The PDK used here is IHP SG13G2 with a modified .lib file: the timing, capacitance and power values were changed, while the .lef, .gds and wire RC files are unchanged. All results below are for the modified .lib, and differ from what the original PDK gives.

**config.mk**
```make
export PLATFORM = ihp-sg13g2
export DESIGN_NAME = fpmul_pipe
export DESIGN_NICKNAME = d
export VERILOG_FILES = /design/src/rtl/fp16_pkg.sv /design/src/rtl/fp16_classify.sv /design/src/rtl/fpmul_pipe.sv
export SDC_FILE = /design/constraint.sdc
export NUM_CORES = 1
export LEC_CHECK = 0
export ABC_AREA = 1
export BUFFER_PORTS_ARGS = -buffer_cell sg13g2_buf_4
export CAP_MARGIN = 30
export CORE_MARGIN = 20
export CORE_UTILIZATION = 50
export CTS_BUF_LIST = sg13g2_buf_8
export DETAILED_ROUTE_END_ITERATION = 12
export GPL_TIMING_DRIVEN = 0
export LIB_FILES = /design/modified/sg13g2_stdcell_typ_1p20V_25C.lib
export PLACE_DENSITY_LB_ADDON = 0.15
export SKIP_CTS_REPAIR_TIMING = 1
export SYNTH_ARGS = -nofsm -noshare
export SYNTH_HDL_FRONTEND = slang
export SYNTH_SLANG_ARGS = --single-unit
```
**constraint.sdc**
```tcl
create_clock -name CLK -period 3.4 [get_ports CLK]
set_input_delay 0.68 -clock CLK [delete_from_list [all_inputs] [get_ports CLK]]
set_output_delay 0.68 -clock CLK [all_outputs]
set_load 0.01 [all_outputs]
```
**src/rtl/fp16_pkg.sv**
```systemverilog
// Shared FP16 constants and operand classes, used by the multiplier and adder paths.
package fp16_pkg;

   localparam int          FP16_BIAS    = 15;
   localparam logic [15:0] FP16_NAN     = 16'h7C01;
   localparam logic [4:0]  FP16_EXP_MAX = 5'h1F;

   typedef enum logic [1:0] {
      ZERO = 2'd0,
      NORM = 2'd1,
      INF  = 2'd2,
      NAN  = 2'd3
   } fp16_class_e;

endpackage

```
**src/rtl/fp16_classify.sv**
```systemverilog
// Splits an FP16 operand into class, sign, biased exponent and significand with hidden bit.
module fp16_classify
   import fp16_pkg::*;
(
   input  logic [15:0] op_i,
   output fp16_class_e cls_o,
   output logic        sign_o,
   output logic [4:0]  exp_o,
   output logic [10:0] sig_o
);

   always_comb begin
      sign_o = op_i[15];
      exp_o  = op_i[14:10];
      sig_o  = {1'b1, op_i[9:0]};
      // subnormals are flushed: a zero exponent is zero regardless of fraction
      if (op_i[14:10] == 5'd0) begin
         cls_o = ZERO;
      end else if (op_i[14:10] == FP16_EXP_MAX) begin
         cls_o = (op_i[9:0] != 10'd0) ? NAN : INF;
      end else begin
         cls_o = NORM;
      end
   end

endmodule

```
**src/rtl/fpmul_pipe.sv**
```systemverilog
// Three-stage FP16 multiplier (classify / multiply / round) with a global-stall handshake.
module fpmul_pipe
   import fp16_pkg::*;
#(
   parameter int STAGES = 3
) (
   input  logic        CLK,
   input  logic        RESET,
   input  logic [15:0] A,
   input  logic [15:0] B,
   input  logic        in_valid,
   output logic        in_ready,
   output logic [15:0] product,
   output logic        out_valid,
   input  logic        out_ready
);

   fp16_class_e        cls_a, cls_b;
   logic               sgn_a, sgn_b;
   logic [4:0]         exp_a, exp_b;
   logic [10:0]        sig_a, sig_b;

   logic               advance;
   logic [STAGES-1:0]  vld_q;

   logic               sign_d, spec_d;
   logic [15:0]        spec_val_d;
   logic signed [6:0]  exp_d;

   logic               sign1_q, spec1_q;
   logic [15:0]        spec_val1_q;
   logic signed [6:0]  exp1_q;
   logic [10:0]        siga1_q, sigb1_q;

   logic               sign2_q, spec2_q;
   logic [15:0]        spec_val2_q;
   logic signed [6:0]  exp2_q;
   logic [21:0]        prod2_q;

   logic               norm_hi, guard, rnd, sticky, round_up;
   logic [10:0]        sig_pre;
   logic [11:0]        sig_rnd;
   logic [9:0]         frac_fin;
   logic signed [6:0]  exp_fin;
   logic [15:0]        product_d, product_q;

   fp16_classify u_cls_a (.op_i(A), .cls_o(cls_a), .sign_o(sgn_a), .exp_o(exp_a), .sig_o(sig_a));
   fp16_classify u_cls_b (.op_i(B), .cls_o(cls_b), .sign_o(sgn_b), .exp_o(exp_b), .sig_o(sig_b));

   assign out_valid = vld_q[STAGES-1];
   assign advance   = ~out_valid | out_ready;
   assign in_ready  = advance;
   assign product   = product_q;

   always_comb begin
      sign_d     = sgn_a ^ sgn_b;
      spec_d     = 1'b1;
      spec_val_d = 16'h0000;
      exp_d      = {2'b00, exp_a} + {2'b00, exp_b} - 7'(FP16_BIAS);
      if (cls_a == NAN || cls_b == NAN) begin
         spec_val_d = FP16_NAN;
      end else if ((cls_a == INF && cls_b == ZERO) || (cls_a == ZERO && cls_b == INF)) begin
         spec_val_d = FP16_NAN;
      end else if (cls_a == INF || cls_b == INF) begin
         spec_val_d = {sign_d, FP16_EXP_MAX, 10'h000};
      end else if (cls_a == ZERO || cls_b == ZERO) begin
         spec_val_d = {sign_d, 15'h0000};
      end else begin
         spec_d = 1'b0;
      end
   end

   // product lies in [1,4); bit 21 set means one extra exponent step
   always_comb begin
      norm_hi  = prod2_q[21];
      sig_pre  = norm_hi ? prod2_q[21:11] : prod2_q[20:10];
      guard    = norm_hi ? prod2_q[10]    : prod2_q[9];
      rnd      = norm_hi ? prod2_q[9]     : prod2_q[8];
      sticky   = norm_hi ? (|prod2_q[8:0]) : (|prod2_q[7:0]);
      round_up = guard & (rnd | sticky | sig_pre[0]);
      sig_rnd  = {1'b0, sig_pre} + {11'd0, round_up};
      frac_fin = sig_rnd[11] ? sig_rnd[10:1] : sig_rnd[9:0];
      exp_fin  = exp2_q + 7'(norm_hi) + 7'(sig_rnd[11]);
      if (spec2_q) begin
         product_d = spec_val2_q;
      end else if (exp_fin >= 7'sd31) begin
         product_d = {sign2_q, FP16_EXP_MAX, 10'h000};
      end else if (exp_fin <= 7'sd0) begin
         product_d = {sign2_q, 15'h0000};
      end else begin
         product_d = {sign2_q, exp_fin[4:0], frac_fin};
      end
   end

   always_ff @(posedge CLK or posedge RESET) begin
      if (RESET) begin
         vld_q       <= '0;
         sign1_q     <= 1'b0;
         spec1_q     <= 1'b0;
         spec_val1_q <= 16'h0000;
         exp1_q      <= '0;
         siga1_q     <= 11'd0;
         sigb1_q     <= 11'd0;
         sign2_q     <= 1'b0;
         spec2_q     <= 1'b0;
         spec_val2_q <= 16'h0000;
         exp2_q      <= '0;
         prod2_q     <= 22'd0;
         product_q   <= 16'h0000;
      end else if (advance) begin
         vld_q       <= {vld_q[STAGES-2:0], in_valid};
         sign1_q     <= sign_d;
         spec1_q     <= spec_d;
         spec_val1_q <= spec_val_d;
         exp1_q      <= exp_d;
         siga1_q     <= sig_a;
         sigb1_q     <= sig_b;
         sign2_q     <= sign1_q;
         spec2_q     <= spec1_q;
         spec_val2_q <= spec_val1_q;
         exp2_q      <= exp1_q;
         prod2_q     <= 22'(siga1_q) * 22'(sigb1_q);
         if (vld_q[1]) begin
            product_q <= product_d;
         end
      end
   end

endmodule

```
**ihp-sg13g2_excerpts/config.mk**
```make
# Some lines of ihp-sg13g2/config.mk
# A value set with ?= is a default, which the design's own settings replace.
export DONT_USE_CELLS += \
sg13g2_lgcp_1 \
sg13g2_sighold \
sg13g2_slgcp_1 \
sg13g2_dfrbp_2
export MIN_ROUTING_LAYER    ?= Metal2
export MAX_ROUTING_LAYER    ?= Metal5
```
**ihp-sg13g2_excerpts/tech.lef**
```lef
# Some lines of ihp-sg13g2/lef/sg13g2_tech.lef
LAYER Metal2
  TYPE ROUTING ;
  DIRECTION VERTICAL ;
  PITCH 0.48 ;
  WIDTH 0.20 ;
END Metal2
LAYER Metal3
  TYPE ROUTING ;
  DIRECTION HORIZONTAL ;
  PITCH 0.42 ;
  WIDTH 0.20 ;
END Metal3
LAYER Metal4
  TYPE ROUTING ;
  DIRECTION VERTICAL ;
  PITCH 0.48 ;
  WIDTH 0.20 ;
END Metal4
LAYER Metal5
  TYPE ROUTING ;
  DIRECTION HORIZONTAL ;
  PITCH 0.42 ;
  WIDTH 0.20 ;
END Metal5
# Some lines of ihp-sg13g2/lef/sg13g2_stdcell.lef
SITE CoreSite
  CLASS CORE ;
  SIZE 0.48 BY 3.78 ;
END CoreSite
```
**ihp-sg13g2_excerpts/setRC.tcl**
```tcl
# Some lines of ihp-sg13g2/setRC.tcl
# kohm/um and pF/um, for estimates until the routed wires are extracted.
set_layer_rc -layer Metal2 -resistance 2.53519E-03 -capacitance 1.69121E-04
set_layer_rc -layer Metal3 -resistance 1.54329E-03 -capacitance 1.82832E-04
set_layer_rc -layer Metal4 -resistance 6.31424E-04 -capacitance 1.66454E-04
set_layer_rc -layer Metal5 -resistance 6.84051E-04 -capacitance 8.57431E-05
set_wire_rc -signal -resistance 2.07259E-03 -capacitance 1.73072E-04
set_wire_rc -clock -resistance 2.48603E-03 -capacitance 1.44812E-04
```
**ihp-sg13g2_excerpts/modified/cells.lib**
```liberty
/* modified .lib: these are not the original PDK's values */
/* An excerpt, not the whole library; the values are the modified ones that the flow read. It holds,
   for a selection of cell families, the type with the most instances after synthesis of run 1. It
   also covers part of the worst setup path after layout of run 1. Delay tables are given for some
   arcs of that path, cut to the rows and columns near its slews and loads. Where several tables fit
   an arc's edges, the slowest sets its delay; tables that set no delay on this path are left out.
   The other tables are samples, cut to their first index points. Other cells, attributes and tables
   are omitted. */
/* /design/modified/sg13g2_stdcell_typ_1p20V_25C.lib (modified) */
library (sg13g2_stdcell_typ_1p20V_25C) {
  delay_model : table_lookup;
  capacitive_load_unit (1,pf);
  leakage_power_unit : "1pW";
  time_unit : "1ns";
  voltage_unit : "1V";
  input_threshold_pct_fall : 50;
  input_threshold_pct_rise : 50;
  nom_voltage : 1.2;
  output_threshold_pct_fall : 50;
  output_threshold_pct_rise : 50;
  slew_lower_threshold_pct_fall : 20;
  slew_lower_threshold_pct_rise : 20;
  slew_upper_threshold_pct_fall : 80;
  slew_upper_threshold_pct_rise : 80;
  power_lut_template (POWER_7x7ds1) {
    variable_1 : input_transition_time;
    variable_2 : total_output_net_capacitance;
  }
  lu_table_template (TIMING_DELAY_7x7ds1) {
    variable_1 : input_net_transition;
    variable_2 : total_output_net_capacitance;
  }
  power_lut_template (passive_POWER_7x1ds1) {
    variable_1 : input_transition_time;
  }
  cell (sg13g2_a21oi_1) {
    area : 9.072;
    cell_leakage_power : 90.4368;
    pin (Y) {
      direction : "output";
      function : "!((A1*A2)+B1)";
      max_capacitance : 0.3;
      timing () {
        related_pin : "A1";
        timing_sense : negative_unate;
        timing_type : combinational;
        cell_rise (TIMING_DELAY_7x7ds1) {
          index_1 ("0.0186, 0.0966");
          index_2 ("0.001, 0.0234, 0.039");
          values ( \
            "0.0600451, 0.22874, 0.343982", \
            "0.0929892, 0.270287, 0.386072" \
          );
        }
      }
    }
    pin (A1) {
      direction : "input";
      capacitance : 0.0022303;
    }
    pin (A2) {
      direction : "input";
      capacitance : 0.00225662;
    }
    pin (B1) {
      direction : "input";
      capacitance : 0.00212993;
    }
  }
  cell (sg13g2_and2_1) {
    area : 9.072;
    cell_leakage_power : 140.362;
    pin (X) {
      direction : "output";
      function : "(A*B)";
      max_capacitance : 0.3;
      timing () {
        related_pin : "A";
        timing_sense : positive_unate;
        timing_type : combinational;
        cell_rise (TIMING_DELAY_7x7ds1) {
          index_1 ("0.0186, 0.0966");
          index_2 ("0.001, 0.0234, 0.039");
          values ( \
            "0.0735902, 0.149941, 0.198451", \
            "0.109321, 0.186752, 0.235178" \
          );
        }
      }
    }
    pin (A) {
      direction : "input";
      capacitance : 0.00193235;
    }
    pin (B) {
      direction : "input";
      capacitance : 0.00192745;
    }
  }
  cell (sg13g2_buf_1) {
    area : 7.2576;
    cell_leakage_power : 131.277;
    pin (X) {
      direction : "output";
      function : "A";
      max_capacitance : 0.3;
    }
    pin (A) {
      direction : "input";
      capacitance : 0.00190125;
    }
  }
  cell (sg13g2_buf_2) {
    area : 9.072;
    pin (X) {
      direction : "output";
      function : "A";
      max_capacitance : 0.6;
      timing () {
        related_pin : "A";
        timing_sense : positive_unate;
        timing_type : combinational;
        cell_rise (TIMING_DELAY_7x7ds1) {
          index_1 ("0.0186, 0.0966, 0.174");
          index_2 ("0.001, 0.0468, 0.078");
          values ( \
            "0.0403692, 0.0908654, 0.122376", \
            "0.067326, 0.118601, 0.150077", \
            "0.0847678, 0.137109, 0.168633" \
          );
        }
      }
    }
    pin (A) {
      direction : "input";
      capacitance : 0.00220018;
    }
  }
  cell (sg13g2_dfrbpq_1) {
    area : 48.9888;
    cell_leakage_power : 352.256;
    pin (Q) {
      direction : "output";
      function : "IQ";
      max_capacitance : 0.3;
      timing () {
        related_pin : "CLK";
        timing_sense : non_unate;
        timing_type : rising_edge;
        cell_rise (TIMING_DELAY_7x7ds1) {
          index_1 ("0.0186, 0.0966, 0.174");
          index_2 ("0.001, 0.0234");
          values ( \
            "0.117234, 0.166167", \
            "0.145412, 0.194776", \
            "0.164664, 0.213938" \
          );
        }
      }
    }
    pin (CLK) {
      direction : "input";
      capacitance : 0.00296356;
      internal_power () {
        rise_power (passive_POWER_7x1ds1) {
          index_1 ("0.0186, 0.0966, 0.174");
          values ( \
            "0.0171225, 0.0165238, 0.0165647" \
          );
        }
      }
    }
    pin (D) {
      direction : "input";
      capacitance : 0.00151899;
    }
    pin (RESET_B) {
      direction : "input";
      capacitance : 0.00544273;
    }
    ff (IQ,IQN) {
      clear : "RESET_B'";
      clocked_on : "CLK";
      next_state : "D";
    }
  }
  cell (sg13g2_inv_1) {
    area : 5.4432;
    cell_leakage_power : 59.223;
    pin (Y) {
      direction : "output";
      function : "!(A)";
      max_capacitance : 0.3;
      timing () {
        related_pin : "A";
        timing_sense : negative_unate;
        timing_type : combinational;
        cell_rise (TIMING_DELAY_7x7ds1) {
          index_1 ("0.0186, 0.0966");
          index_2 ("0.001, 0.0234, 0.039");
          values ( \
            "0.0176856, 0.0730113, 0.110198", \
            "0.0342567, 0.109546, 0.148214" \
          );
        }
      }
    }
    pin (A) {
      direction : "input";
      capacitance : 0.00215059;
    }
  }
  cell (sg13g2_mux2_1) {
    area : 18.144;
    cell_leakage_power : 189.681;
    pin (X) {
      direction : "output";
      function : "(!S*A0)+(S*A1)";
      max_capacitance : 0.3;
      timing () {
        related_pin : "A0";
        timing_sense : positive_unate;
        timing_type : combinational;
        cell_rise (TIMING_DELAY_7x7ds1) {
          index_1 ("0.0186, 0.0966");
          index_2 ("0.001, 0.0234, 0.039");
          values ( \
            "0.0855388, 0.162, 0.210062", \
            "0.12399, 0.200812, 0.248977" \
          );
        }
      }
    }
    pin (A0) {
      direction : "input";
      capacitance : 0.0030308;
    }
    pin (A1) {
      direction : "input";
      capacitance : 0.00314422;
    }
    pin (S) {
      direction : "input";
      capacitance : 0.00550484;
    }
  }
  cell (sg13g2_nand2_1) {
    area : 7.2576;
    cell_leakage_power : 48.7474;
    pin (Y) {
      direction : "output";
      function : "!(A*B)";
      max_capacitance : 0.3;
    }
    pin (A) {
      direction : "input";
      capacitance : 0.00300137;
    }
    pin (B) {
      direction : "input";
      capacitance : 0.00309724;
    }
  }
  cell (sg13g2_nand3b_1) {
    area : 12.7008;
    pin (Y) {
      direction : "output";
      function : "!(!A_N*B*C)";
      max_capacitance : 0.3;
      timing () {
        related_pin : "C";
        timing_sense : negative_unate;
        timing_type : combinational;
        cell_fall (TIMING_DELAY_7x7ds1) {
          index_1 ("0.0186, 0.0966");
          index_2 ("0.001, 0.0234");
          values ( \
            "0.0734863, 0.239499", \
            "0.10397, 0.27688" \
          );
        }
      }
    }
    pin (A_N) {
      direction : "input";
      capacitance : 0.00231146;
    }
    pin (B) {
      direction : "input";
      capacitance : 0.00309201;
    }
    pin (C) {
      direction : "input";
      capacitance : 0.00310943;
    }
  }
  cell (sg13g2_nor2_1) {
    area : 7.2576;
    cell_leakage_power : 70.485;
    pin (Y) {
      direction : "output";
      function : "!(A+B)";
      max_capacitance : 0.3;
      internal_power () {
        related_pin : "B";
        rise_power (POWER_7x7ds1) {
          index_1 ("0.0186, 0.0966, 0.174");
          index_2 ("0.001, 0.0234");
          values ( \
            "0.00246908, 0.0029309", \
            "0.00237688, 0.00265092", \
            "0.0025472, 0.00262647" \
          );
        }
      }
    }
    pin (A) {
      direction : "input";
      capacitance : 0.00258458;
    }
    pin (B) {
      direction : "input";
      capacitance : 0.0024812;
    }
  }
  cell (sg13g2_nor2_2) {
    area : 10.8864;
    pin (Y) {
      direction : "output";
      function : "!(A+B)";
      max_capacitance : 0.3;
      timing () {
        related_pin : "A";
        timing_sense : negative_unate;
        timing_type : combinational;
        cell_fall (TIMING_DELAY_7x7ds1) {
          index_1 ("0.0186, 0.0966, 0.174");
          index_2 ("0.001, 0.0234, 0.039");
          values ( \
            "0.0262457, 0.0564068, 0.0759138", \
            "0.0542678, 0.102082, 0.126196", \
            "0.0700287, 0.132965, 0.163262" \
          );
        }
      }
    }
    pin (A) {
      direction : "input";
      capacitance : 0.00493282;
    }
    pin (B) {
      direction : "input";
      capacitance : 0.00476367;
    }
  }
  cell (sg13g2_o21ai_1) {
    area : 9.072;
    cell_leakage_power : 117.775;
    pin (Y) {
      direction : "output";
      function : "!((A1+A2)*B1)";
      max_capacitance : 0.3;
      timing () {
        related_pin : "A2";
        timing_sense : negative_unate;
        timing_type : combinational;
        cell_rise (TIMING_DELAY_7x7ds1) {
          index_1 ("0.0186, 0.0966");
          index_2 ("0.001, 0.0234, 0.039");
          values ( \
            "0.0543899, 0.201219, 0.301074", \
            "0.0817446, 0.234353, 0.334536" \
          );
        }
      }
    }
    pin (A1) {
      direction : "input";
      capacitance : 0.00316926;
    }
    pin (A2) {
      direction : "input";
      capacitance : 0.00314016;
    }
    pin (B1) {
      direction : "input";
      capacitance : 0.00301705;
    }
  }
  cell (sg13g2_or2_1) {
    area : 9.072;
    cell_leakage_power : 91.916;
    pin (X) {
      direction : "output";
      function : "(A+B)";
      max_capacitance : 0.3;
      timing () {
        related_pin : "A";
        timing_sense : positive_unate;
        timing_type : combinational;
        cell_rise (TIMING_DELAY_7x7ds1) {
          index_1 ("0.0186, 0.0966");
          index_2 ("0.001, 0.0234");
          values ( \
            "0.0512937, 0.11133", \
            "0.0851127, 0.145625" \
          );
        }
      }
    }
    pin (A) {
      direction : "input";
      capacitance : 0.00237;
    }
    pin (B) {
      direction : "input";
      capacitance : 0.00220524;
    }
  }
  cell (sg13g2_xnor2_1) {
    area : 14.5152;
    cell_leakage_power : 151.918;
    pin (Y) {
      direction : "output";
      function : "!(A^B)";
      max_capacitance : 0.3;
      internal_power () {
        related_pin : "B";
        rise_power (POWER_7x7ds1) {
          index_1 ("0.0186, 0.0966");
          index_2 ("0.001, 0.0234, 0.039");
          values ( \
            "0.00803421, 0.00800082, 0.00781854", \
            "0.00769364, 0.00785287, 0.00781418" \
          );
        }
      }
    }
    pin (A) {
      direction : "input";
      capacitance : 0.00494718;
    }
    pin (B) {
      direction : "input";
      capacitance : 0.00447771;
    }
  }
  cell (sg13g2_xor2_1) {
    area : 14.5152;
    pin (X) {
      direction : "output";
      function : "(A^B)";
      max_capacitance : 0.3;
      timing () {
        related_pin : "B";
        timing_sense : positive_unate;
        timing_type : combinational;
        when : "!A";
        cell_rise (TIMING_DELAY_7x7ds1) {
          index_1 ("0.0966, 0.174");
          index_2 ("0.001, 0.0234, 0.039");
          values ( \
            "0.119979, 0.267625, 0.368899", \
            "0.144039, 0.291771, 0.393032" \
          );
        }
      }
    }
    pin (A) {
      direction : "input";
      capacitance : 0.00505584;
    }
    pin (B) {
      direction : "input";
      capacitance : 0.00451934;
    }
  }
}
```
# results with the modified .lib
; ---- The excerpt's cells in the synthesized netlist of run 1
[synth_cell_usage]
columns = cell, n, area_um2
row1 = nor2_1, 219, 1589.4
row2 = nand2_1, 192, 1393.5
row3 = xnor2_1, 166, 2409.5
row4 = o21ai_1, 142, 1288.2
row5 = inv_1, 139, 756.6
row6 = dfrbpq_1, 86, 4213.0
row7 = a21oi_1, 52, 471.7
row8 = xor2_1, 41, 595.1
row9 = nor2_2, 21, 228.6
row10 = buf_1, 20, 145.2
row11 = and2_1, 9, 81.6
row12 = or2_1, 8, 72.6
row13 = buf_2, 7, 63.5
row14 = mux2_1, 2, 36.3
row15 = nand3b_1, 2, 25.4
row16 = other types (21), 186, 2144.4
row17 = all cells, 1292, 15514.7

; ---- Cell delays on the worst setup path of the routed design of run 1
; With extracted wires. A load is pins plus wire; the timer also models wire resistance, so a delay can differ from the table's value at that load.
[layout_launch]
path_type = register to register
launch_clk_at_ns = 0.1562
[layout_path_arcs]
columns = cell, pins, edges, input_wire_delay_ns, in_slew_ns, load_cap_pF, cell_delay_ns
row1 = dfrbpq_1, CLK -> Q, rise -> rise, 0.0000, 0.0234, 0.0150, 0.1494
row2 = buf_16, A -> X, rise -> rise, 0.0001, 0.0518, 0.0198, 0.0545
row3 = buf_2, A -> X, rise -> rise, 0.0002, 0.0147, 0.0508, 0.0930
row4 = nand2_2, A -> Y, rise -> fall, 0.0008, 0.0792, 0.0138, 0.0934
row5 = xnor2_1, B -> Y, fall -> rise, 0.0002, 0.0736, 0.0108, 0.1444
row6 = xnor2_1, A -> Y, rise -> rise, 0.0002, 0.1355, 0.0089, 0.1591
row7 = xnor2_1, A -> Y, rise -> rise, 0.0000, 0.1222, 0.0106, 0.1672
row8 = xnor2_1, B -> Y, rise -> rise, 0.0001, 0.1441, 0.0100, 0.1659
row9 = xor2_1, B -> X, rise -> rise, 0.0000, 0.1445, 0.0066, 0.1715
row10 = buf_2, A -> X, rise -> rise, 0.0001, 0.1001, 0.0216, 0.0910
row11 = xnor2_1, B -> Y, rise -> rise, 0.0007, 0.0402, 0.0087, 0.1145
row12 = xnor2_1, A -> Y, rise -> rise, 0.0001, 0.1206, 0.0088, 0.1540
row13 = [... 3 more ...], --, --, --, --, --, --
row14 = buf_2, A -> X, rise -> rise, 0.0000, 0.0843, 0.0118, 0.0751
row15 = xnor2_1, A -> Y, rise -> fall, 0.0001, 0.0266, 0.0095, 0.0992
row16 = nor2_2, B -> Y, fall -> rise, 0.0001, 0.0907, 0.0100, 0.0914
row17 = nand3b_1, C -> Y, rise -> fall, 0.0001, 0.0753, 0.0082, 0.1507
row18 = nor2_2, B -> Y, fall -> rise, 0.0000, 0.1241, 0.0062, 0.0840
row19 = nor2_2, A -> Y, rise -> fall, 0.0000, 0.0668, 0.0169, 0.0726
row20 = nor2b_2, A -> Y, fall -> rise, 0.0002, 0.0588, 0.0057, 0.0623
row21 = nor2_2, B -> Y, rise -> fall, 0.0000, 0.0531, 0.0104, 0.0483
row22 = nor2b_2, A -> Y, fall -> rise, 0.0000, 0.0474, 0.0066, 0.0617
row23 = nor2_2, B -> Y, rise -> fall, 0.0001, 0.0542, 0.0054, 0.0396
row24 = xnor2_1, B -> Y, fall -> fall, 0.0000, 0.0460, 0.0045, 0.1102
row25 = o21ai_1, A2 -> Y, fall -> rise, 0.0000, 0.0575, 0.0018, 0.0737
[layout_path_end]
arrival_ns = 3.1482
required_time_ns = 3.4549
path_slack_ns = 0.3067

# results with the modified .lib
==> flow_results.org, run 1 <==
** Status
- Status :: complete, but fails checks
- The final reports fail on fanout limit.

** Detailed routing
- Wires add up to 31.4 mm.
- Remaining antenna violation count :: 0
- Routed vias :: 8087
- After detailed routing, the average wire length per cell comes to 21.8 microns.
- In this run, the number of DRC markers left after iteration 0 of detailed routing was 309.
- Via-to-Cell Ratio :: 5.61
- In the routed design, unresolved DRC markers number 0.
- The first detailed-routing pass ran for 4 iterations.

** Cells and area
- Compared with the post-synthesis result, the final layout area differs by 11.9%.
- Share of the core filled with cells :: 0.581
- 0 antenna diodes ended up in the layout.
- In the final layout, the share of cells above drive strength 1 is 0.139.
- Total Nets Final :: 1470
- The filler cells instantiated in the layout total 1786.

** Die
- The die covers 46700 sq um.
- For this configuration, the core starts out at a cell density of 0.519.
- Row generation in the floorplan step produced 45 rows.
- In this run the vertical extent of the chip is 216 microns.
- Die boundary width :: 216 microns
- Placeable core region :: 29900 sq um
- Tap cell count :: 0
- Number of top-level design ports :: 54

** Clocking
- In this run, CTS created clock tree buffers numbering 17.
- H-Tree Level Count :: 4
- Clock slew at reported path FFs :: 0.02 ns
- No sink is reached through more buffers than the 2 on the longest clock path.
- Buffer cell driving the clock tree root :: buf_8
- Clock sink count :: 86
- TritonCTS clock tree :: done
- Clock network latency to the later pin of the worst-skew pair :: 0.16 ns

** Worst setup path
- The setup check on the worst reg-to-reg path leaves a slack of 0.31 ns.
- Among the stages of the critical path, the cell type that occurs most often is xnor2_1.
- Data on the critical path arrives at its endpoint at 3.15 ns.
- Crit path kind :: reg2reg
- In this run the worst path has a maximum fanout of 8.
- STA puts the critical path data required time at 3.45 ns.
- The number of cells on the worst reg-to-reg path is 26.
- Startpoint of the worst-slack reg-to-reg timing path :: sigb1_q[9]$_DFFE_PP0P_
- The endpoint identified for the worst register-to-register timing path is prod2_q[19]$_DFFE_PP0P_.
- The largest single stage delay on the critical path is 0.17 ns.
- Worst path slowest cell :: xnor2_1
- Element type at the critical path end :: flip-flop
- STA classifies the critical path startpoint as a flip-flop.

** Placement
- Port Buffers :: 53
- Routability-driven placement finished with a final weighted congestion of 0.500.
- After legalization and detailed placement, the total HPWL measured 26.2 mm.

** STA
- Share of the clock period used by the worst path :: 0.910
- Fin. Hold Viols :: 0
- Counting I/O delays and the setup requirement, the final critical path takes 3.09 ns.
- Static timing analysis puts the maximum clock frequency at 0.323 GHz.
- Headroom to the max-slew limit came out at 0.814.
- For the final database, setup skew stands at 0.00860 ns.
- Transition time of the tightest slew-check pin :: 0.466 ns
- Setup violations remaining at the end of the flow were counted as 0.
- Pins over their fanout limit :: 1
- The count of pins over their slew limit was 0.

** Global routing
- The number of global-route vias before repair was 8061.
- The initial antenna violation count was 0.
- Across every metal layer, demand over resource in global routing totals 0.0901.
- Entering global routing, the biggest net connects 17 pins.
- Total gr overflow :: 0
- The first global-routing pass estimated 49.6 mm of wire.

** Hold path
- Hold_sp :: spec_val1_q[14]$_DFFE_PP0P_
- The min-delay analysis places its worst path in the category reg2reg.
- Counting instances, the worst hold path has a depth of 2.
- For hold timing, the worst endpoint is spec_val2_q[14]$_DFFE_PP0P_.

** Logic synthesis
- Top flip-flop cell by instance count after synthesis :: dfrbpq_1
- Of the synthesized area, sequential elements account for 0.272.
- A synthesized cell averages 12.0 sq um.
- In this run, synthesis produced a sequential element count of 86.
- The cell count after synthesis came out at 1292.
- The number of nets handed over by synthesis was 1328.
- Warning count from the yosys run :: 1
- The mapped netlist covers 15500 sq um.
- After synthesis, the netlist uses 36 different library cells.

** Run
- Max-cap violations in this run came to 0.
how the worst max path moves through the flow:
stage	start	endpoint	slack, ns	cells past startpoint
floorplan	siga1_q[2]$_DFFE_PP0P_	prod2_q[19]$_DFFE_PP0P_	0.78	23
global placement	sigb1_q[7]$_DFFE_PP0P_	prod2_q[21]$_DFFE_PP0P_	0.38	23
detailed placement	sigb1_q[9]$_DFFE_PP0P_	prod2_q[21]$_DFFE_PP0P_	0.18	24
CTS	sigb1_q[9]$_DFFE_PP0P_	prod2_q[21]$_DFFE_PP0P_	0.16	24
global route	sigb1_q[9]$_DFFE_PP0P_	prod2_q[21]$_DFFE_PP0P_	-0.04	24
finish	sigb1_q[9]$_DFFE_PP0P_	prod2_q[19]$_DFFE_PP0P_	0.31	26
cell families (layout without fill, tap and decap cells):
kind of cell,Yosys count,count (layout),share of synthesized area
AND/OR/NAND/NOR,605,605,0.324
AO/OA/AOI/OAI,207,207,0.124
XOR/XNOR,207,207,0.194
buffers and inverters,185,335,0.0851
flip-flops,86,86,0.272
multiplexers,2,2,0.00234
placed cells by master, fill, tap and decap left out, types with 41 or more instances in the layout:
cell      netlist  routed
o21ai_1       142     142
buf_4           6      59
dfrbpq_1       86      86
buf_1          20      75
a21oi_1        52      49
xor2_1         41      41
nand2_1       192     187
nor2_1        219     211
xnor2_1       166     166
nor2b_1        55      53
inv_1         139     146
final cells by class:
| cell class | count | area (sq um) | share of cell area |
|---|---|---|---|
| repair buffers | 123 | 1300 | 0.0751 |
| clock buffers | 17 | 401 | 0.0231 |
| inverters | 144 | 798 | 0.0460 |
| plain buffers | 41 | 528 | 0.0304 |
| clock inverters | 10 | 54.4 | 0.00313 |
| multi-input cells | 1021 | 10100 | 0.580 |
| flip-flops and latches | 86 | 4210 | 0.243 |
Yosys cell counts, types with 5 or more instances:
cell type  count  area share
a21oi_1       52       0.030
a22oi_1        6      0.0042
and2_1         9      0.0053
buf_1         20      0.0094
buf_2          7      0.0041
buf_4          6      0.0056
buf_8          6      0.0091
dfrbpq_1      86        0.27
inv_1        139       0.049
inv_2          5      0.0023
nand2_1      192       0.090
nand2_2       12      0.0084
nand2b_1      16      0.0094
nor2_1       219        0.10
nor2_2        21       0.015
nor2b_1       55       0.032
nor2b_2       18       0.015
nor3_1        23       0.013
nor3_2        12       0.013
nor4_1         6      0.0042
o21ai_1      142       0.083
or2_1          8      0.0047
xnor2_1      166        0.16
xor2_1        41       0.038
through the flow:
stage | setup slack, ns | hold WS [ns] | area [sq um] | setup TNS (ns) | cells
5_1_grt | -0.0393 | 0.225 | 17400 | -0.0700 | 1442
4_1_cts | 0.160 | 0.227 | 17100 | 0 | 1417
6_report | 0.307 | 0.230 | 17400 | 0 | 1442
2_1_floorplan | 0.780 | 0.215 | 15500 | 0 | 1292
3_5_place_dp | 0.182 | 0.228 | 16600 | 0 | 1390
3_3_place_gp | 0.384 | 0.225 | 16300 | 0 | 1345
flip-flops by register name, summed over array words and instances (netlist names), 3 cells and up:
signal	cells
exp1_q	7
exp2_q	7
prod2_q	22
product	16
siga1_q	11
sigb1_q	10
spec_val1_q	3
spec_val2_q	3
vld_q	3
per-layer routing:
layer   vias up  global-route usage  routed length (microns)
Metal5        -                   0                       35
Metal4        6                   0                      922
Metal3      137               0.149                    14100
Metal2     3559               0.218                    16400
Metal1     4385                   -                        -
worst max-delay path: cells and delay by family, from the launching register on:
family	cells	cell delay, ns
DFF	1	0.15
buffers and inverters	4	0.31
xor gates and xnor gates	12	1.74
and+or+nand+nor	9	0.69
AOI/OAI and AO/OA	1	0.07
Power of run 1 is left out: the tool's default activity adds up to more than one toggle a clock period on the data nets, which glitch-free logic cannot reach.
==> inputs of run 2 (changes only) <==
- ABC_AREA: 1 -> unset
# results with the modified .lib
==> flow_results.org, run 2 <==
** STA
- The count of pins over their slew limit came to 0.
- Relative slew slack :: 0.871
- Setup repair after global routing could not meet its margin everywhere.
- Transition time of the tightest slew-check pin :: 0.324 ns
- Fin. Hold Viols :: 0
- Clock skew :: 0.0108 ns
- Worst setup slack after layout :: 0.226 ns
- In the finished design, the share of the clock period the worst path needs comes to 0.934.
- Max Freq :: 0.315 GHz
- Pins over their fanout limit :: 1
- Setup violations remaining at the end of the flow were counted as 0.
- Min Tclk post-route :: 3.17 ns

** Global routing
- Entering global routing, the biggest net connects 17 pins.
- Number of global-route vias before repair :: 10400
- Number of antenna violations at the first check in global routing :: 0
- GR Util All Layers :: 0.103
- Total gr overflow :: 0
- Wire length of the first global-routing pass :: 66.6 mm

** Hold path
- The worst hold path begins at product[15]$_DFFE_PP0P_.
- Number of cells on the worst hold path :: 2
- The worst hold path belongs to the class reg2reg.
- For hold timing, the worst endpoint is product[15]$_DFFE_PP0P_.

** Placement
- Port Buffers :: 43
- Detailed placement HPWL :: 35.6 mm
- OpenSTA, run right after detailed placement, puts the worst setup slack at -0.155 ns.
- GP Congestion :: 0.515

** Clocking
- Counting every sink on the clock net gives 86.
- TritonCTS built the clock tree.
- Buffers inserted during clock tree synthesis total 17.
- H-Tree Level Count :: 4
- Counting along the longest clock path gives a buffer depth of 2.
- Clock network latency to the later pin of the worst-skew pair :: 0.16 ns
- The root buffer cell chosen for the clock tree is buf_8.
- After clock tree synthesis, the clock-pin slew on the worst setup and hold paths is 0.02 ns.

** Worst setup path
- Required time reported for the critical path endpoint :: 3.46 ns
- Crit path kind :: reg2reg
- Of all nets on the critical path, the largest fanout is 8.
- In this run the critical register-to-register path is launched from sigb1_q[3]$_DFFE_PP0P_.
- The worst setup path is captured at a flip-flop.
- In this run the register-to-register setup slack is 0.23 ns.
- For the worst flop-to-flop path, the logic depth is 24.
- For the worst setup path, the data arrival time is 3.23 ns.
- The worst register-to-register path ends at prod2_q[17]$_DFFE_PP0P_.
- Startpoint type of the worst setup path :: flip-flop

** Logic synthesis
- Xor/xnor cell area share of the yosys netlist :: 0.154
- Post-synthesis area per instance :: 12.3 sq um
- For this run, the register share of the synthesized area comes to 0.221.
- Cell accounting for the most synthesized area :: dfrbpq_1
- Warning count from the yosys run :: 1
- Top flip-flop cell by instance count after synthesis :: dfrbpq_1
- The portion of synthesized area spent on multiplexers is 0.0487.
- The share of synthesized area in the top cell type comes to 0.221.
- Number of distinct library cell variants in the gate-level netlist after synthesis :: 35
- By count the netlist is led by 227 x nand2_1, 162 x o21ai_1, 140 x buf_1, 139 x xnor2_1, 96 x nor2_1.
- Complex-gate fraction of the synthesized area :: 0.181
- Register bit total from synthesis :: 86
- Simple-gate share of the synthesized area :: 0.285
- Post-Synthesis Cell Area :: 19000 sq um
- Number of nets in the synthesized netlist :: 1582
- Ranked by total cell area, the synthesized netlist is headed by dfrbpq_1 22%, xnor2_1 11%, nand2_1 8.7%.
- In the post-synthesis netlist, the cell with the most instances is nand2_1.
- Cell count after synthesis :: 1546
- Largest family of logic cells by synthesized area :: simple AND/OR/NAND/NOR gates

** Detailed routing
- Number of detailed-routing iterations run before antenna repair :: 5
- Drt initial violations :: 574
- Routed WL per cell :: 24.8 microns
- Final Routed Wirelength :: 43.6 mm
- After detailed routing, the number of remaining DRC violations is 0.
- The routed layout has 10800 vias.
- Dividing the detail-routed via count by the number of cells gives 6.16.
- Remaining antenna violation count :: 0

** Run
- Maximum Capacitance Violations :: 0

** Cells and area
- Top register by number of flip-flops :: prod2_q
- Number of antenna diodes :: 0
- Commonest cells after routing, fill and taps aside :: 238 x buf_1, 218 x nand2_1, 162 x o21ai_1
- Signed area change from the synthesized netlist to the final layout :: 12.3%
- Of the cells placed in the final design, the portion with a size suffix greater than 1 is 0.113.
- The register with the most flip-flops in the layout has 22 of them.
- Filler Cell Count :: 2185
- Leading cell type in the layout, fill and taps excluded :: buf_1
- Total Nets Final :: 1788

** Die
- The floorplan step defined a die boundary enclosing 55300 sq um.
- Pin placement for this block handled 54 I/O pins.
- Effective utilization at floorplan :: 0.517
- After floorplanning, the core was divided into 50 placement rows.
- Die boundary width :: 235 microns
- The core region is 36800 sq um.
- For this floorplan the total number of well-tap instances is 0.
- Overall die height :: 235 microns

** Status
- Status :: complete, but fails checks
- The final reports fail on fanout limit.
## run 2: cell count changes after synthesis, sizes merged, moves of 26 or more
cell / before / now
mux2: 2 / 49
a22oi: 6 / 40
nor2b: 73 / 27
and2: 9 / 51
a21oi: 55 / 83
nand3: 1 / 43
nor2: 240 / 97
a21o: 4 / 38
nand4: 3 / 29
inv: 144 / 38
xnor2: 166 / 139
buf: 41 / 199
## run 2: worst max-delay path by stage
| stage | from | to | slack [ns] | cells past startpoint |
|---|---|---|---|---|
| 4_1_cts | sigb1_q[7]$_DFFE_PP0P_ | prod2_q[20]$_DFFE_PP0P_ | -0.17 | 23 |
| 3_5_place_dp | sigb1_q[7]$_DFFE_PP0P_ | prod2_q[20]$_DFFE_PP0P_ | -0.16 | 23 |
| 5_1_grt | sigb1_q[5]$_DFFE_PP0P_ | prod2_q[20]$_DFFE_PP0P_ | -0.09 | 23 |
| 2_1_floorplan | siga1_q[4]$_DFFE_PP0P_ | prod2_q[17]$_DFFE_PP0P_ | 0.66 | 21 |
| 3_3_place_gp | siga1_q[9]$_DFFE_PP0P_ | prod2_q[17]$_DFFE_PP0P_ | 0.13 | 20 |
| 6_report | sigb1_q[3]$_DFFE_PP0P_ | prod2_q[17]$_DFFE_PP0P_ | 0.23 | 24 |
## run 2: area by class of cell
| type | count | area [sq um] | area share |
|---|---|---|---|
| multi-input combinational | 1223 | 12900 | 0.602 |
| sequential | 86 | 4210 | 0.197 |
| buffer | 199 | 1880 | 0.0879 |
| timing repair buffer | 187 | 1750 | 0.0821 |
| clock buffer | 17 | 401 | 0.0188 |
| inverter | 38 | 207 | 0.00968 |
| clock inverter | 10 | 54.4 | 0.00255 |
## run 2: worst max-delay path, stage by stage (launching register included)
cell and delay [ns]:
dfrbpq_1 0.12, buf_2 0.07, buf_8 0.05, buf_2 0.08, buf_4 0.08, buf_1 0.11, nand4_1 0.17, o21ai_1 0.07
buf_1 0.10, xor2_1 0.15, xnor2_1 0.13, xnor2_1 0.14, xnor2_1 0.14, buf_2 0.12, xor2_1 0.14, xnor2_1 0.12
a21oi_2 0.13, xnor2_1 0.17, nor4_2 0.21, a221oi_1 0.16, buf_4 0.10, nor4_2 0.16, nor2_2 0.07, xnor2_1 0.13
mux2_1 0.14
## run 2: cells by family (layout without fill, tap and decap cells)
family,after synthesis,in the layout
AND/OR/NAND/NOR,629,629
multiplexers,50,50
buffers and inverters,237,451
flip-flops,86,86
XOR/XNOR,202,202
AO/OA/AOI/OAI,342,342
## run 2: routing by layer
metal | GRT usage | wire, microns | vias up
Metal5 | 0 | 42 | -
Metal4 | 0.000714 | 1600 | 6
Metal3 | 0.176 | 20600 | 253
Metal2 | 0.240 | 21400 | 4935
Metal1 | - | - | 5653
## run 2: metrics by stage
stage	cell area (sq um)	setup TNS (ns)	instances	hold slack, ns	util
after floorplan	19000	0	1546	0.215	-
after global placement	19700	0	1589	0.224	0.534
after detailed placement	20300	-0.175	1675	0.227	0.551
after CTS	20700	-0.218	1702	0.231	0.563
after global routing	21400	-0.154	1760	0.242	0.580
final	21400	0	1760	0.231	0.580
Power of run 2 is left out for the same reason.
==> inputs of run 3 (changes only) <==
- RECOVER_POWER: unset -> 50
# results with the modified .lib
==> flow_results.org, run 3 (same netlist as run 2, synthesis figures left out) <==
** STA
- Setup violations remaining at the end of the flow were counted as 0.
- Headroom to the max-slew limit came out at 0.873.
- The count of pins over their slew limit is 0.
- Worst setup slack after layout :: 0.217 ns
- Fin. Hold Viols :: 0
- Max Freq :: 0.314 GHz
- Final hold analysis gives a worst-case slack of 0.229 ns.
- Setup repair after global routing could not meet its margin everywhere.
- Share of the clock period used by the worst path :: 0.936
- Transition time of the tightest slew-check pin :: 0.317 ns
- Clock skew :: 0.0114 ns
- Min Tclk post-route :: 3.18 ns
- The number of max-fanout violations in the final report is 1.

** Die
- Placeable core region :: 36800 sq um
- The initial utilization of the core area, before any placement, comes to 0.517.
- Die boundary width :: 235 microns
- Die ar. :: 55300 sq um
- Overall die height :: 235 microns
- The floorplan has 50 rows.
- Number of top-level design ports :: 54
- Tap insertion was completed with 0 tapcells.

** Detailed routing
- Remaining antenna violation count :: 0
- The first routing iteration left 557 violations.
- The first detailed-routing pass took 5 iterations.
- The routed layout has 10800 vias.
- In the routed layout, each cell is associated on average with a via count of 6.16.
- After detailed routing, the average wire length per cell comes to 24.8 microns.
- Final Routed Wirelength :: 43.7 mm
- DRC violations left :: 0

** Worst setup path
- The critical path is of the reg2reg type.
- The worst register-to-register path begins at sigb1_q[3]$_DFFE_PP0P_.
- In this run the worst path has a maximum fanout of 8.
- The number of cells on the worst reg-to-reg path is 24.
- At the worst endpoint, the required time is 3.46 ns.
- In this run the register-to-register setup slack is 0.22 ns.
- Element type at the critical path end :: flip-flop
- The worst setup path is launched from a flip-flop.
- The endpoint identified for the worst register-to-register timing path is prod2_q[17]$_DFFE_PP0P_.
- Data on the critical path arrives at its endpoint at 3.24 ns.

** Hold path
- Min-delay worst type :: reg2reg
- In this run the most critical hold path is launched from product[15]$_DFFE_PP0P_.
- For hold timing, the worst endpoint is product[15]$_DFFE_PP0P_.
- Number of cells on the worst hold path :: 2

** Clocking
- TritonCTS clock tree :: done
- In this run, CTS created clock tree buffers numbering 17.
- The H-tree was split into 4 levels.
- The clock passes through at most 2 buffers.
- At the later pin of the worst-skew pair, clock insertion delay measures 0.16 ns.
- Buffer cell driving the clock tree root :: buf_8
- Clock sink count :: 86
- Clock-pin slew was measured on the worst setup and hold paths at 0.02 ns.

** Placement
- GP Congestion :: 0.515
- Setup Slack @ Placement :: -0.155 ns
- Once detailed placement completed, the half-perimeter wirelength came to 35.6 mm.
- During placement, the flow inserted port buffers numbering 43.

** Global routing
- Wire length of the first global-routing pass :: 66.6 mm
- After global routing the overflow that remains totals 0.
- The number of global-route vias before repair was 10400.
- Largest net degree at the start of global routing :: 17
- GR Util All Layers :: 0.103
- Number of antenna violations at the first check in global routing :: 0

** Cells and area
- Top register by number of flip-flops :: prod2_q
- In the layout the commonest cells are 255 x buf_1, 218 x nand2_1, 162 x o21ai_1.
- Leading cell type in the layout, fill and taps excluded :: buf_1
- After the last flow step, the layout net total stands at 1788.
- The number of antenna diodes in the final layout is 0.
- Number of flip-flops under the largest register name :: 22
- Ratio of cells with drive above 1 in the final layout :: 0.102
- Signed area change from the synthesized netlist to the final layout :: 11.7%

** Run
- Max-cap violations in this run came to 0.

** Status
- Status :: complete, but fails checks
- The checks that failed: fanout limit.
## run 3: cell type report
class                      instances  area [sq um]
fill                            2198         15600
sequential                        86          4210
timing repair buffer             187          1630
clock buffer                      17           401
clock inverter                    10          54.4
buffer                           199          1880
inverter                          38           207
multi-input combinational       1223         12900
## run 3: worst max path at each step
stage,startpoint,to,slack [ns]
floorplan,siga1_q[4]$_DFFE_PP0P_,prod2_q[17]$_DFFE_PP0P_,0.66
global placement,siga1_q[9]$_DFFE_PP0P_,prod2_q[17]$_DFFE_PP0P_,0.13
detailed placement,sigb1_q[7]$_DFFE_PP0P_,prod2_q[20]$_DFFE_PP0P_,-0.16
CTS,sigb1_q[7]$_DFFE_PP0P_,prod2_q[20]$_DFFE_PP0P_,-0.17
global route,sigb1_q[5]$_DFFE_PP0P_,prod2_q[20]$_DFFE_PP0P_,-0.09
finish,sigb1_q[3]$_DFFE_PP0P_,prod2_q[17]$_DFFE_PP0P_,0.22
## run 3: per-layer routing
metal	track usage	routed length (microns)	vias to the layer above
Metal1	-	-	5650
Metal2	0.240	21300	4923
Metal3	0.176	20600	260
Metal4	0.000714	1720	2
Metal5	0	5	-
## run 3: stage by stage
| step | instances | utilization | cell area (sq um) | TNS, ns |
|---|---|---|---|---|
| after global placement | 1589 | 0.534 | 19700 | 0 |
| final | 1760 | 0.577 | 21200 | 0 |
| after global routing | 1760 | 0.577 | 21200 | -0.154 |
| after floorplan | 1546 | - | 19000 | 0 |
| after CTS | 1702 | 0.563 | 20700 | -0.218 |
| after detailed placement | 1675 | 0.551 | 20300 | -0.175 |
## run 3: worst max-delay path: stages (launching register included)
cell and delay, ns:
dfrbpq_1 0.12, buf_2 0.07, buf_8 0.05, buf_2 0.08, buf_4 0.08, buf_1 0.12, nand4_1 0.17, o21ai_1 0.07
buf_1 0.10, xor2_1 0.15, xnor2_1 0.13, xnor2_1 0.14, xnor2_1 0.14, buf_2 0.12, xor2_1 0.14, xnor2_1 0.12
a21oi_2 0.13, xnor2_1 0.17, nor4_2 0.22, a221oi_1 0.16, buf_4 0.10, nor4_2 0.16, nor2_2 0.07, xnor2_1 0.13
mux2_1 0.14
Power of run 3 is left out for the same reason.
